<file path="config.mk">
export PLATFORM = ihp-sg13g2
export DESIGN_NAME = ysyx_22040895_memarb
export DESIGN_NICKNAME = d
export VERILOG_FILES = /design/src/rtl/ysyx_22040895_pkg.sv /design/src/rtl/ysyx_22040895_wdog.sv /design/src/rtl/ysyx_22040895_memarb.sv
export SDC_FILE = /design/constraint.sdc
export NUM_CORES = 1
export LEC_CHECK = 0
export BUFFER_PORTS_ARGS = -buffer_cell sg13g2_buf_2
export CAP_MARGIN = 10
export CORE_MARGIN = 25
export CORE_UTILIZATION = 50
export DETAILED_ROUTE_END_ITERATION = 6
export GPL_TIMING_DRIVEN = 0
export PLACE_DENSITY_LB_ADDON = 0.25
export RECOVER_POWER = 50
export SLEW_MARGIN = 20
export SYNTH_ARGS = -nofsm -noshare
export SYNTH_HDL_FRONTEND = slang
export SYNTH_SLANG_ARGS = --single-unit
export TNS_END_PERCENT = 5
</file>
<file path="constraint.sdc">
create_clock -name clk -period 1.7 [get_ports clk]
set_input_delay 0.34 -clock clk [delete_from_list [all_inputs] [get_ports clk]]
set_output_delay 0.34 -clock clk [all_outputs]
set_load 0.01 [all_outputs]
</file>
<file path="src/rtl/ysyx_22040895_pkg.sv">
// Shared definitions for the ysyx_22040895 memory arbiter: FSM encoding,
// timeout default and watchdog counter width.
package ysyx_22040895_pkg;

    typedef enum logic [1:0] {
        IDLE = 2'd0,
        REQ  = 2'd1,
        RESP = 2'd2
    } state_t;

    localparam int unsigned TIMEOUT_DEF = 255;
    localparam int unsigned WDOG_W      = 8;

endpackage

</file>
<file path="src/rtl/ysyx_22040895_wdog.sv">
// Transaction watchdog: saturating cycle counter cleared on accept, counting
// while a transaction is in flight; flags expiry at count == TIMEOUT.
module ysyx_22040895_wdog
    import ysyx_22040895_pkg::*;
#(
    parameter int unsigned TIMEOUT = TIMEOUT_DEF
) (
    input  logic clk,
    input  logic rst,
    input  logic clr,
    input  logic en,
    output logic expired
);

    localparam logic [WDOG_W-1:0] LIMIT = WDOG_W'(TIMEOUT);

    logic [WDOG_W-1:0] cnt;

    always_ff @(posedge clk) begin
        if (!rst) begin
            cnt <= '0;
        end else if (clr) begin
            cnt <= '0;
        end else if (en && (cnt != '1)) begin
            cnt <= cnt + WDOG_W'(1);
        end
    end

    assign expired = en && (cnt == LIMIT);

endmodule

</file>
<file path="src/rtl/ysyx_22040895_memarb.sv">
// Two-port (fetch / load-store) round-robin arbiter onto a single memory
// channel with one outstanding transaction and a completion watchdog.
module ysyx_22040895_memarb
    import ysyx_22040895_pkg::*;
#(
    parameter int unsigned ADDR_W  = 64,
    parameter int unsigned DATA_W  = 64,
    parameter int unsigned TIMEOUT = TIMEOUT_DEF
) (
    input  logic                clk,
    input  logic                rst,

    input  logic                if_req_valid_i,
    output logic                if_req_ready_o,
    input  logic [ADDR_W-1:0]   if_addr_i,
    output logic                if_rsp_valid_o,
    output logic [DATA_W-1:0]   if_rdata_o,
    output logic                if_err_o,

    input  logic                ls_req_valid_i,
    output logic                ls_req_ready_o,
    input  logic [ADDR_W-1:0]   ls_addr_i,
    input  logic                ls_we_i,
    input  logic [DATA_W/8-1:0] ls_wstrb_i,
    input  logic [DATA_W-1:0]   ls_wdata_i,
    output logic                ls_rsp_valid_o,
    output logic [DATA_W-1:0]   ls_rdata_o,
    output logic                ls_err_o,

    output logic                mem_req_valid_o,
    input  logic                mem_req_ready_i,
    output logic [ADDR_W-1:0]   mem_addr_o,
    output logic                mem_we_o,
    output logic [DATA_W/8-1:0] mem_wstrb_o,
    output logic [DATA_W-1:0]   mem_wdata_o,

    input  logic                mem_rsp_valid_i,
    input  logic [DATA_W-1:0]   mem_rdata_i,

    output logic                busy_o
);

    state_t state, state_nxt;

    logic                last_ls;
    logic                owner_ls;
    logic [ADDR_W-1:0]   addr_q;
    logic                we_q;
    logic [DATA_W/8-1:0] wstrb_q;
    logic [DATA_W-1:0]   wdata_q;

    logic                if_rsp_q, ls_rsp_q, err_q;
    logic [DATA_W-1:0]   if_rdata_q, ls_rdata_q;

    logic sel_if, sel_ls;
    logic accept, active, timeout, mem_done, finish, rsp_pulse;
    logic [DATA_W-1:0] rsp_data;

    // Round-robin: on conflict, serve whoever was not served last.
    assign sel_ls    = ls_req_valid_i && (!if_req_valid_i || !last_ls);
    assign sel_if    = if_req_valid_i && !sel_ls;
    assign rsp_pulse = if_rsp_q || ls_rsp_q;

    assign accept    = (if_req_valid_i && if_req_ready_o) || (ls_req_valid_i && ls_req_ready_o);
    assign active    = (state != IDLE);
    assign mem_done  = (state == RESP) && mem_rsp_valid_i;
    assign finish    = mem_done || timeout;
    assign rsp_data  = (mem_done && !we_q) ? mem_rdata_i : '0;

    ysyx_22040895_wdog #(
        .TIMEOUT(TIMEOUT)
    ) u_wdog (
        .clk    (clk),
        .rst    (rst),
        .clr    (accept),
        .en     (active),
        .expired(timeout)
    );

    always_ff @(posedge clk) begin
        if (!rst) begin
            state <= IDLE;
        end else begin
            state <= state_nxt;
        end
    end

    always_comb begin
        state_nxt = state;
        case (state)
            IDLE: if (accept) state_nxt = REQ;
            REQ: begin
                if (timeout)              state_nxt = IDLE;
                else if (mem_req_ready_i) state_nxt = RESP;
            end
            RESP: if (finish) state_nxt = IDLE;
            default: state_nxt = IDLE;
        endcase
    end

    // Grants are withheld in the response-pulse cycle so a new accept
    // never overlaps the previous completion.
    always_comb begin
        if_req_ready_o  = 1'b0;
        ls_req_ready_o  = 1'b0;
        mem_req_valid_o = 1'b0;
        busy_o          = 1'b1;
        case (state)
            IDLE: begin
                busy_o = 1'b0;
                if (!rsp_pulse) begin
                    if_req_ready_o = sel_if;
                    ls_req_ready_o = sel_ls;
                end
            end
            REQ:     mem_req_valid_o = 1'b1;
            default: ;
        endcase
    end

    always_ff @(posedge clk) begin
        if (!rst) begin
            last_ls    <= 1'b0;
            owner_ls   <= 1'b0;
            addr_q     <= '0;
            we_q       <= 1'b0;
            wstrb_q    <= '0;
            wdata_q    <= '0;
            if_rsp_q   <= 1'b0;
            ls_rsp_q   <= 1'b0;
            err_q      <= 1'b0;
            if_rdata_q <= '0;
            ls_rdata_q <= '0;
        end else begin
            if_rsp_q <= 1'b0;
            ls_rsp_q <= 1'b0;
            if (accept) begin
                owner_ls <= ls_req_ready_o;
                last_ls  <= ls_req_ready_o;
                addr_q   <= ls_req_ready_o ? ls_addr_i : if_addr_i;
                we_q     <= ls_req_ready_o && ls_we_i;
                wstrb_q  <= ls_req_ready_o ? ls_wstrb_i : '0;
                wdata_q  <= ls_req_ready_o ? ls_wdata_i : '0;
            end
            if (finish) begin
                err_q <= !mem_done;
                if (owner_ls) begin
                    ls_rsp_q   <= 1'b1;
                    ls_rdata_q <= rsp_data;
                end else begin
                    if_rsp_q   <= 1'b1;
                    if_rdata_q <= rsp_data;
                end
            end
        end
    end

    assign if_rsp_valid_o = if_rsp_q;
    assign if_rdata_o     = if_rdata_q;
    assign if_err_o       = if_rsp_q && err_q;
    assign ls_rsp_valid_o = ls_rsp_q;
    assign ls_rdata_o     = ls_rdata_q;
    assign ls_err_o       = ls_rsp_q && err_q;

    assign mem_addr_o     = addr_q;
    assign mem_we_o       = we_q;
    assign mem_wstrb_o    = wstrb_q;
    assign mem_wdata_o    = wdata_q;

endmodule

</file>
== Word level (Yosys, flattened, before mapping) ==
Cells that the tools add are included.

* Latch bits: 0
* Register bits: 279
* Memories: 0
* Bits in writable memories: 0
* Input port bits: 271
* Memory bits (read-only): 0

* Multiply operators: 0
* Bitwise logic cells: 2
* Div/mod/pow operators: 0
* Eq/ne operators: 7
* Shift-type cells: 0
* Order comparisons: 0
* Muxes and demuxes: 17
* $add $sub $neg: 1
* Reductions and logical operators: 27

{| class="wikitable"
|+ Operators by type and width
! cell !! number
|-
| 64-bit 2-to-1 mux || 3
|-
| 1-bit logical AND || 11
|-
| 8-bit by 1-bit adder with 8-bit output (second input constant) || 1
|-
| 8-bit == test (second input constant) || 1
|-
| 1-bit 2-to-1 mux || 8
|-
| 2-bit 2-to-1 mux || 4
|-
| 8-bit 2-to-1 mux || 1
|-
| 8-bit inequality test (second input constant) || 1
|-
| 2-bit case mux with 3 select lines || 1
|-
| 2-bit AND reduction || 3
|-
| 1-bit logical NOT || 5
|-
| 1-bit logical OR || 4
|-
| 2-bit inequality test (second input constant) || 2
|-
| 3-bit inequality test (second input constant) || 1
|-
| 3-bit AND reduction || 1
|-
| 2-bit by 1-bit == test with 1-bit output (second input constant) || 1
|-
| 2-bit == test (second input constant) || 1
|-
| 2-bit logical NOT || 1
|-
| 1-bit inverter || 2
|-
| 2-bit nonzero test || 1
|-
| 2-bit OR reduction || 1
|}

== Logic depth before layout (Yosys ltp) ==
Gate-level depths: netlist of run 1.

* Depth in word-level cells: 11
* Mapped depth: 8
* Gate-level depth less buffers: 5

== Hierarchy ==
From an unflattened synthesis of run 1, not the netlist that was laid out.

* Cells, all modules: 1264
* Area total of the unflattened synthesis: 22646.3 um2

{| class="wikitable"
|+ Modules (own cells, without submodules)
! module !! area an instance (um2) !! instances !! cells an instance !! sequential area each (um2)
|-
| ysyx_22040895_memarb || 21855.2 || 1 || 1215 || 13276.0
|-
| ysyx_22040895_wdog || 791.1 || 1 || 49 || 391.9
|}

== Worst setup path after synthesis of run 1 ==
Ideal clock, no wire load.

* Path type: reg-to-reg
* Start point: register state[1]
* End point: register addr_q[2], in the netlist mem_addr_o[2]
* Library setup time: 119 ps
* Period minus slack after synthesis: 1293 ps
* Stages on the path, launching flop included: 9
* Path buffers: 4
* Arrival time: 1174 ps
* Slack: 407 ps
* Cell sequence: dfrbpq_1 buf_16 nor4_2 and3_1 buf_8 buf_16 buf_16 mux2_1 a21o_1

* Longest elaborated chain between the ends: 4
* Elaborated cells on any way between the ends: 7
* Those cells by class: mux (3); reduce/logical (4)

{| class="wikitable"
|+ RTL lines
! what !! RTL line !! source
|-
| start: declaration || ysyx_22040895_memarb.sv:43 || <nowiki>state_t state, state_nxt;</nowiki>
|-
| start signal: assignment || ysyx_22040895_memarb.sv:84 || <nowiki>state <= state_nxt;</nowiki>
|-
| 2-bit logical NOT (*) || ysyx_22040895_memarb.sv:108 || <nowiki>case (state)</nowiki>
|-
| 1-bit 2-to-1 mux (*) || ysyx_22040895_memarb.sv:108 ||
|-
| via ls_req_ready_o || ysyx_22040895_memarb.sv:21 || <nowiki>output logic ls_req_ready_o,</nowiki>
|-
| 1-bit logical AND || ysyx_22040895_memarb.sv:64 || <nowiki>assign accept = (if_req_valid_i && if_req_ready_o) || (ls_req_valid_i && ls_req_ready_o);</nowiki>
|-
| 1-bit logical OR || ysyx_22040895_memarb.sv:64 ||
|-
| end signal: assignment || ysyx_22040895_memarb.sv:140 || <nowiki>addr_q <= ls_req_ready_o ? ls_addr_i : if_addr_i;</nowiki>
|-
| end: declaration || ysyx_22040895_memarb.sv:47 || <nowiki>logic [ADDR_W-1:0] addr_q;</nowiki>
|}

Mark *: on every way through the listed nets, which the timed path passes. The rest lies on a longest branch.
A chain may end at the register's enable or synchronous reset.

== Worst setup path after layout of run 1 ==
* Start point: register state[1]
* End point: output port ls_req_ready_o

* Longest elaborated chain between the ends: 2

{| class="wikitable"
|+ RTL lines
! what !! RTL line
|-
| 2-bit logical NOT || ysyx_22040895_memarb.sv:108
|-
| 1-bit 2-to-1 mux || ysyx_22040895_memarb.sv:108
|-
| end: declaration || ysyx_22040895_memarb.sv:21
|}

Every way passes these cells.

==> summary.txt, run 1 <==
DP Area: 29800 µm²
initial antenna violation count: 0
HP Class: primary input to flip-flop
crit start category: flip-flop
NumNets Final: 2298
grt ovf: 0
Layout fillers: 1962
max-slew violation count: 0
DR vias: 10.5k
WS Path Type: flip-flop to output pin
max-fanout violation count: 0
DR vias/cell: 5.18
synthesized flop and latch total: 279
first-pass GRT wire length: 91.2 mm
register area share after synthesis: 0.610
H-tree levels: 3
Finished Core Util: 0.728
Critical Path Start: state[1]
DR WL Metal4: 1.56 mm
I/O pin cnt: 544
CTS buffer count: 44
PD cells: 532 nW/µm²
Peak VDD IR: 8.39 mV
pin count of the biggest net entering global routing: 9
Clock Latency Late Sink: 0.30 ns
post-synth cell types: 29
share of cells above drive strength 1: 0.320
termination of the worst setup path: ls_req_ready_o
cell taking the most area after synthesis: dfrbpq_1
Slew HR: 0.896
antenna-violating nets left: 0
Avg Cell Area, Syn: 20.6 µm²
overall routed net length: 64.8 mm
minimum clock period: 1.68 ns
HPWL after DPL: 54.6 mm
width of the die: 262 µm
yosys warns: 1
post-synth top area share: 0.610
gpl congestion: 0.626
reg2reg path depth: 9
reg-to-reg endpoint: ls_rdata_o[61]
crit end category: output pin
Top Layer Used: Metal4
final setup violation count: 0
Residual DRC: 0
clk buf depth: 3
Non-Filler Instances: 2031
crit path DAT: 1.34 ns
ranking of synthesized cells by area: dfrbpq_1 (61%), a21o_1 (11%), and2_1 (7.9%), mux2_1 (4.7%), o21ai_1 (3.3%)
# rows: 55
R2R setup slack: 0.07 ns
initial drt markers: 703
die height: 262 µm
Pre-Repair DR Iteration Count: 4
vias in the first global route: 11.2k
unrepaired setup endpoints after global routing: yes
Area Growth Syn to Fin: 42.5%
reg-to-reg startpoint: u_wdog.cnt[0]
drt wl/cell: 31.9 µm
status: complete, no violations
core area: 43900 µm²
TAP cells: 0
antenna cells: 0
Worst-Margin Slew: 0.260 ns
Clock Tree Root: buf_8
Final Hold Violating Endpoints: 0
max frequency: 595 MHz
LEAKAGE: 989 nW
Post-Layout Inst Area: 32000 µm²
post-synthesis cell area: 22400 µm²
Port Buffer Count: 542
GR Util All Layers: 0.120
total negative slack: 0 ns
Clock transition at path regs: 0.03 ns
critical path fanouts, max: 8
Clock Sinks: 279
Metal3 WL post-DR: 28.5 mm
die area: 68500 µm²
CP required: 1.36 ns
clk_skew: 0.00915 ns
placed insts: 1976
Hold WS: 0.213 ns
TritonCTS clock tree: done
max cap viols: 0
wl on Metal2: 34.7 mm
Initial Util: 0.511
Post-Synthesis Cells: 1091
Tcrit/Tclk final: 0.989
[metal layers]
metal,vias to the layer above,track usage
Metal3,188,0.190
Metal2,4920,0.296
Metal1,5421,-
Metal5,-,0
Metal4,0,0.00383
[cell usage after synthesis]
master	number
a21oi_1	8
nand4_1	3
nand3b_1	2
buf_16	6
dfrbpq_1	279
and2_1	195
nor4_2	1
or2_1	2
nand2_1	78
buf_4	21
buf_8	12
mux2_1	58
and3_1	2
inv_1	79
nor2_1	10
nor2_2	2
a22oi_1	3
nand2_2	2
a221oi_1	2
buf_1	9
buf_2	24
nand2b_1	2
tiehi	1
o21ai_1	81
a21o_1	193
nor3_1	5
nand3_1	2
mux2_2	6
nor2b_1	3
[flip-flops by register name (all words and copies together) (netlist names)]
name and flops:
if_rdata_o 64, owner_ls 1, ls_rsp_valid_o 1, ls_rdata_o 64, mem_we_o 1, mem_wstrb_o 8
mem_addr_o 64, u_wdog.cnt 8, mem_wdata_o 64, if_rsp_valid_o 1, err_q 1, state 2
[how the worst min path moves through the flow]
stage,startpoint,endpoint,slack [ns],cells after the start
finish,ls_wstrb_i[3],mem_wstrb_o[3],0.21,3
global route,ls_wdata_i[55],mem_wdata_o[55],0.18,3
CTS,ls_wdata_i[11],mem_wdata_o[11],0.18,3
detailed placement,mem_wdata_o[46],mem_wdata_o[46],0.28,2
global placement,mem_wdata_o[55],mem_wdata_o[55],0.27,2
floorplan,u_wdog.cnt[7],u_wdog.cnt[7],0.27,2
[critical path, cell delays in order (launching register included)]
cell	delay, ns
dfrbpq_2	0.19
buf_16	0.08
nor4_2	0.14
and3_1	0.16
buf_8	0.09
buf_16	0.07
buf_16	0.08
buf_16	0.07
buf_16	0.07
buf_8	0.07
[where the power goes]
group	total [W]	switching [W]	internal [W]
sequential	0.00949	0.000117	0.00938
clock	0.00573	0.00194	0.00379
combinational	0.00176	0.000886	0.000878
total	0.0170	0.00294	0.0140
[stage by stage]
step	worst slack, ns	total power [W]
after floorplan	0.407	0.0104
after global placement	0.284	0.0112
after detailed placement	-0.496	0.0113
after CTS	-0.0201	0.0170
after global routing	-0.0678	0.0174
final	0.0181	0.0170
[cell families after synthesis]
family,after synthesis,synth area share
other,1,0.000324
flip-flops,279,0.610
AO/OA/AOI/OAI,287,0.148
buffers and inverters,151,0.0702
AND/OR/NAND/NOR,309,0.120
multiplexers,64,0.0523
[what timing repair did]
action / in CTS / in global routing
hold buffers: 0 / 0
pin swaps: 2 / 1
gates resized for setup: 12 / 9
setup endpoints to repair: 140 / 166
setup buffers: 1 / 4
[cell type report]
| class | count | area, µm² | area share |
|---|---|---|---|
| multi-input combinational | 660 | 7170 | 0.224 |
| clock inverter | 1 | 5.44 | 0.000170 |
| tie | 279 | 2020 | 0.0634 |
| inverter | 79 | 430 | 0.0135 |
| clock buffer | 49 | 2030 | 0.0634 |
| sequential | 279 | 13700 | 0.428 |
| buffer | 72 | 1140 | 0.0358 |
| timing repair buffer | 612 | 5480 | 0.172 |
[placed cells by master (no fill, tap or decap), types with 5 or more instances in the layout]
cell type    n
a21o_1     193
a21oi_1      8
and2_1     195
buf_1       94
buf_16      48
buf_2      548
buf_4       21
buf_8       22
dfrbpq_1   278
inv_1       80
mux2_1      58
mux2_2       6
nand2_1     78
nor2_1      11
nor3_1       5
o21ai_1     81
tiehi      279
No activity file was read; power rests on OpenSTA's default activity.
==> run 2: changes to the inputs <==
--- a/config.mk
+++ b/config.mk
@@ -11,7 +11,8 @@
 export CORE_UTILIZATION = 50
 export DETAILED_ROUTE_END_ITERATION = 6
 export GPL_TIMING_DRIVEN = 0
-export PLACE_DENSITY_LB_ADDON = 0.25
+export MAX_ROUTING_LAYER = Metal4
+export PLACE_DENSITY_LB_ADDON = 0.12
 export RECOVER_POWER = 50
 export SLEW_MARGIN = 20
 export SYNTH_ARGS = -nofsm -noshare
==> run 2 against run 1 <==
Against the previous run: wire length is 3.6% lower; critical path depth is 1 lower; cell count is 0.20% lower; count of clock-buffer cells in the layout stayed put; cell area is 1.6% lower; sequential share of layout area is 0.69 points higher; core utilization is 1.2 points lower; largest cell class unchanged; flip-flop and latch count stayed put; first-iteration DRC count is 18% lower; critical endpoint unchanged; worst hold slack worse by 0.0023 ns; clock power hardly changed; critical path type unchanged.
==> summary.txt, run 2 (synthesis gave the netlist of run 1 again) <==
most frequent cells in the layout: buf_1 (329), buf_2 (311), tiehi (279)
Area Growth Syn to Fin: 40.2%
die height: 262 µm (unchanged)
slowest CP cell: dfrbpq_2
max frequency: 614 MHz (+3.3%)
Clock Sinks: 279 (unchanged)
width of the die: 262 µm (unchanged)
gpl congestion: 0.782 (+25%)
pin count of the biggest net entering global routing: 9 (unchanged)
H-tree levels: 3 (unchanged)
Clock transition at path regs: 0.03 ns (about the same)
Clock Latency Late Sink: 0.30 ns (about the same)
PD cells: 536 nW/µm² (+0.83%)
# rows: 55 (unchanged)
CP required: 1.36 ns (about the same)
HPWL after DPL: 53.1 mm (-2.6%)
NumNets Final: 2294 (-0.17%)
clk_skew: 0.00412 ns (-0.00503 ns)
Port Buffer Count: 542 (unchanged)
DR vias/cell: 5.09 (-1.8%)
drt wl/cell: 30.8 µm (-3.4%)
Clock Tree Root: buf_8
Initial Util: 0.511 (unchanged)
vias in the first global route: 11.1k (-0.31%)
share of cells above drive strength 1: 0.203 (-0.117)
antenna-violating nets left: 0 (unchanged)
initial antenna violation count: 0 (unchanged)
Peak VDD IR: 12.8 mV (+53%)
initial drt markers: 576 (-18%)
max-fanout violation count: 0 (unchanged)
first-pass GRT wire length: 87.6 mm (-3.9%)
LEAKAGE: 985 nW (-0.39%)
max cap viols: 0 (unchanged)
Slew HR: 0.900 (+0.00352)
max-slew violation count: 0 (unchanged)
R2R setup slack: 0.08 ns (about the same)
Crit path largest cell delay: 0.19 ns (about the same)
core area: 43900 µm² (unchanged)
TritonCTS clock tree: done
Residual DRC: 0 (unchanged)
critical path fanouts, max: 8 (unchanged)
minimum clock period: 1.63 ns (-0.0532 ns)
total negative slack: 0 ns (unchanged)
WS Path Type: flip-flop to output pin
GR Util All Layers: 0.159 (+0.0396)
crit end category: output pin
grt ovf: 0 (unchanged)
Pre-Repair DR Iteration Count: 4 (unchanged)
CP Cell Sequence: buf_16 > nor4_2 > and3_1 > buf_8 > buf_16 > buf_16 > buf_16 > buf_2
antenna cells: 0 (unchanged)
status: complete, no violations
I/O pin cnt: 544 (unchanged)
Final Hold Violating Endpoints: 0 (unchanged)
PnR Total Power: 0.0169 W (-0.78%)
die area: 68500 µm² (unchanged)
cell mode on critical path: buf_16
CTS Hold Bufs: 0 (unchanged)
final setup violation count: 0 (unchanged)
most common cell after layout, fill and taps aside: buf_1
DR vias: 10.3k (-2.0%)
clk buf depth: 3 (unchanged)
unrepaired setup endpoints after global routing: yes
crit path DAT: 1.29 ns (-0.05 ns)
overall routed net length: 62.4 mm (-3.6%)
Tcrit/Tclk final: 0.958 (-0.0313)
crit start category: flip-flop
CTS buffer count: 44 (unchanged)
Worst-Margin Slew: 0.251 ns (-0.00882 ns)
HP Class: primary input to flip-flop
TAP cells: 0 (unchanged)
==> run 2: cell types whose count changed in the layout (fill, tap and decap cells not counted), sizes merged <==
cell,delta
buf,-4
==> run 2: path summary, 6_finish.rpt <==
path                                       from              end  cells past startpoint
worst max-delay path                   state[1]   ls_req_ready_o                      8
worst min-delay path              ls_wdata_i[6]   mem_wdata_o[6]                      3
worst max register to register         state[1]   mem_addr_o[54]                     11
worst min register to register  mem_wdata_o[31]  mem_wdata_o[31]                      2
==> run 2: area by class of cell <==
class | count | area, µm²
clock buffers | 49 | 2030
flip-flops and latches | 279 | 13700
repair buffers | 608 | 4970
inverters | 79 | 430
tie cells | 279 | 2020
plain buffers | 72 | 1140
clock inverters | 1 | 5.44
multi-input cells | 660 | 7180
fillers | 2087 | 12500
==> run 2: metrics by stage <==
step                      instance area (µm²)  hold WS, ns  utilization  setup slack (ns)  cells
after global placement                  29400        0.271        0.669             0.273   1911
after detailed placement                29800        0.275        0.679            -0.530   1976
final                                   31400        0.210        0.716            0.0713   2027
after CTS                               31900        0.180        0.727           0.00449   2027
after global routing                    31400        0.176        0.716           -0.0216   2027
after floorplan                         24400        0.272            -             0.407   1369
==> run 2: per-layer routing <==
| metal | vias to the layer above | wire length, µm | track usage |
|---|---|---|---|
| Metal5 | - | 0 | - |
| Metal4 | 0 | 1760 | 0.00408 |
| Metal1 | 5413 | - | - |
| Metal3 | 167 | 27700 | 0.185 |
| Metal2 | 4741 | 33000 | 0.282 |
==> run 2: power by group <==
part           internal (W)  switching [W]  total (W)
Clock               0.00379        0.00192    0.00571
Sequential          0.00938       0.000108    0.00948
Combinational      0.000802       0.000858    0.00166
==> run 2: worst max-delay path, delay by kind of cell (launching register included) <==
family / cells / cell delay, ns
buffers and inverters: 6 / 0.48
flip-flops: 1 / 0.19
AND/OR/NAND/NOR: 2 / 0.31
==> run 2: timing repair <==
item / CTS / global route
setup buffers: 1 / 0
pin swaps: 2 / 0
gates resized for setup: 7 / 8
endpoints found under the setup margin: 157 / 168
==> run 3: changes to the inputs <==
--- a/config.mk
+++ b/config.mk
@@ -5,10 +5,11 @@
 export SDC_FILE = /design/constraint.sdc
 export NUM_CORES = 1
 export LEC_CHECK = 0
+export ABC_AREA = 1
 export BUFFER_PORTS_ARGS = -buffer_cell sg13g2_buf_2
 export CAP_MARGIN = 10
 export CORE_MARGIN = 25
-export CORE_UTILIZATION = 50
+export CORE_UTILIZATION = 51
 export DETAILED_ROUTE_END_ITERATION = 6
 export GPL_TIMING_DRIVEN = 0
 export MAX_ROUTING_LAYER = Metal4
==> run 3 against run 2 <==
Against the previous run: flip-flop and latch count stayed put; synthesized cell count is 34% higher; register-to-register slack better by 0.04 ns; global-route usage is 1.2 points higher; largest cell class unchanged; total power is 28% higher; setup slack better by 0.045 ns; maximum frequency is 2.8% higher; worst hold slack worse by 0.015 ns; highest routed layer unchanged.
==> summary.txt, run 3 <==
Crit path largest cell delay: 0.19 ns (about the same)
WP buf/inv: 7 (+1)
die area: 74300 µm² (+8.4%)
status: complete, no violations
crit end category: output pin
Port Buffer Count: 542 (unchanged)
max-slew violation count: 0 (unchanged)
max frequency: 631 MHz (+2.8%)
clk buf depth: 3 (unchanged)
die height: 273 µm (+4.1%)
Post-Synthesis Cells: 1459 (+34%)
cell taking the most area after synthesis: dfrbpq_1
most common cell after layout, fill and taps aside: buf_1
Initial Util: 0.520 (+0.00893)
GR Util All Layers: 0.171 (+0.0117)
yosys warns: 1 (unchanged)
Final Hold Violating Endpoints: 0 (unchanged)
synth cell count leaders: dfrbpq_1 (279), nand2_1 (268), nand3_1 (131), nor2b_1 (99)
clk_skew: 0.0113 ns (+0.00714 ns)
count leader, synth: dfrbpq_1
minimum clock period: 1.58 ns (-0.0447 ns)
max-fanout violation count: 0 (unchanged)
overall routed net length: 72.4 mm (+16%)
Layout fillers: 2398 (+15%)
I/O pin cnt: 544 (unchanged)
CTS buffer count: 44 (unchanged)
Clock transition at path regs: 0.03 ns (about the same)
post-synth cell types: 28 (-3.4%)
Avg Cell Area, Syn: 17.3 µm² (-16%)
max cap viols: 0 (unchanged)
vias in the first global route: 13.5k (+21%)
crit path DAT: 1.24 ns (-0.05 ns)
Clock Sinks: 279 (unchanged)
share of cells above drive strength 1: 0.260 (+0.0563)
Hold WS: 0.195 ns (-0.0153 ns)
post-place setup slack: -0.297 ns (+0.233 ns)
Clock Tree Root: buf_8
Area Growth Syn to Fin: 37.7%
Clock Latency Late Sink: 0.31 ns (about the same)
slowest CP cell: dfrbpq_2
Pre-Repair DR Iteration Count: 5 (+1)
unrepaired setup endpoints after global routing: yes
TAP cells: 0 (unchanged)
PnR Total Power: 0.0215 W (+28%)
core area: 48600 µm² (+11%)
PD cells: 619 nW/µm² (+15%)
DR vias/cell: 5.27 (+3.4%)
H-tree levels: 3 (unchanged)
most frequent cells in the layout: buf_1 (408), buf_2 (336), tiehi (279)
R2R setup slack: 0.12 ns (+0.04 ns)
CP required: 1.36 ns (about the same)
drt wl/cell: 29.5 µm (-4.1%)
antenna-violating nets left: 0 (unchanged)
ranking of synthesized cells by area: dfrbpq_1 (54%), nand2_1 (7.7%), nand2b_2 (5.6%), nor2b_2 (4.9%), nand3_1 (4.7%)
Residual DRC: 0 (unchanged)
TritonCTS clock tree: done
setup slack after layout: 0.116 ns (+0.0447 ns)
Slew HR: 0.878 (-0.0224)
HP Class: primary input to flip-flop
Peak VDD IR: 13.2 mV (+2.6%)
Tcrit/Tclk final: 0.932 (-0.0263)
Crit path max-delay family: buffers and inverters
WS Path Type: flip-flop to output pin
Main synth FF type: dfrbpq_1
LEAKAGE: 1090 nW (+11%)
gpl congestion: 0.780 (-0.28%)
NumNets Final: 2717 (+18%)
FF+latch area: 13700 µm² (about the same)
Worst-Margin Slew: 0.307 ns (+0.0561 ns)
post-synthesis cell area: 25300 µm² (+13%)
footprint of the multi-input gates: 9900 µm² (+38%)
CP Cell Sequence: inv_2 > o21ai_1 > nor2_1 > buf_2 > buf_4 > buf_16 > buf_8 > buf_8 > buf_2
HPWL after DPL: 60.9 mm (+15%)
final setup violation count: 0 (unchanged)
first-pass GRT wire length: 102 mm (+17%)
DR vias: 12.9k (+25%)
antenna cells: 0 (unchanged)
register area share after synthesis: 0.541 (-0.0685)
synthesized flop and latch total: 279 (unchanged)
# rows: 58 (+5.5%)
total negative slack: 0 ns (unchanged)
initial drt markers: 765 (+33%)
width of the die: 273 µm (+4.1%)
crit start category: flip-flop
initial antenna violation count: 0 (unchanged)
critical path fanouts, max: 8 (unchanged)
pin count of the biggest net entering global routing: 9 (unchanged)
grt ovf: 0 (unchanged)
post-synth top area share: 0.541 (-0.0685)
[run 3: cell count changes in the layout (fill, tap and decap cells not counted), sizes merged, moves of 103 or more]
cell,delta
and2,-194
nor2b,+194
a21o,-193
nand2,+192
nand3,+129
nand2b,+126
buf,+103
[run 3: cell type report]
cell class	instances	area share
clock inverter	1	0.000156
inverter	14	0.00235
clock buffer	49	0.0583
sequential	279	0.393
timing repair buffer	664	0.156
tie	279	0.0582
multi-input combinational	1045	0.284
buffer	119	0.0470
[run 3: power by group]
group          internal, W  switching [W]
clock              0.00379        0.00196
combinational      0.00224        0.00285
sequential          0.0103       0.000349
total               0.0164        0.00516
[run 3: worst reg2reg max path: stages (launching register included)]
cell	delay [ns]
dfrbpq_1	0.23
nand2_2	0.08
nor3_2	0.12
nand4_1	0.15
nand2_1	0.08
buf_8	0.09
buf_8	0.07
buf_2	0.14
buf_8	0.11
buf_1	0.17
nand3_1	0.12
nand2_1	0.07
nor2b_2	0.04
[run 3: stage by stage]
step | instance area (µm²) | util | instances
2_1_floorplan | 27300 | - | 1737
3_3_place_gp | 32200 | 0.662 | 2279
3_5_place_dp | 33000 | 0.679 | 2394
4_1_cts | 35200 | 0.723 | 2447
5_1_grt | 34800 | 0.715 | 2450
6_report | 34800 | 0.715 | 2450
[run 3: metal layers]
| metal | global-route usage | vias to the layer above | wire length [µm] |
|---|---|---|---|
| Metal4 | 0.00292 | 0 | 2730 |
| Metal5 | - | - | 0 |
| Metal2 | 0.300 | 5862 | 36600 |
| Metal3 | 0.202 | 343 | 33000 |
| Metal1 | - | 6696 | - |
[run 3: logic make-up (layout without fill, tap and decap cells)]
logic type / after synthesis / after routing / synth area share
other: 1 / 279 / 0.000287
and+or+nand+nor: 833 / 833 / 0.309
AOI/OAI and AO/OA: 212 / 212 / 0.0817
buffers and inverters: 134 / 847 / 0.0674
DFF: 279 / 279 / 0.541
[run 3: worst paths after layout]
| path | startpoint | end | cells past startpoint |
|---|---|---|---|
| worst max-delay path | owner_ls | ls_req_ready_o | 9 |
| worst max register to register | u_wdog.cnt[0] | if_rdata_o[47] | 12 |
| worst min register to register | mem_addr_o[29] | mem_addr_o[29] | 2 |
| worst min-delay path | mem_rsp_valid_i | err_q | 2 |
[run 3: what timing repair did]
action	CTS	global route
resized for setup	25	21
setup endpoints to repair	125	168
hold buffers	0	0
pin swaps	1	4
setup buffers	3	4
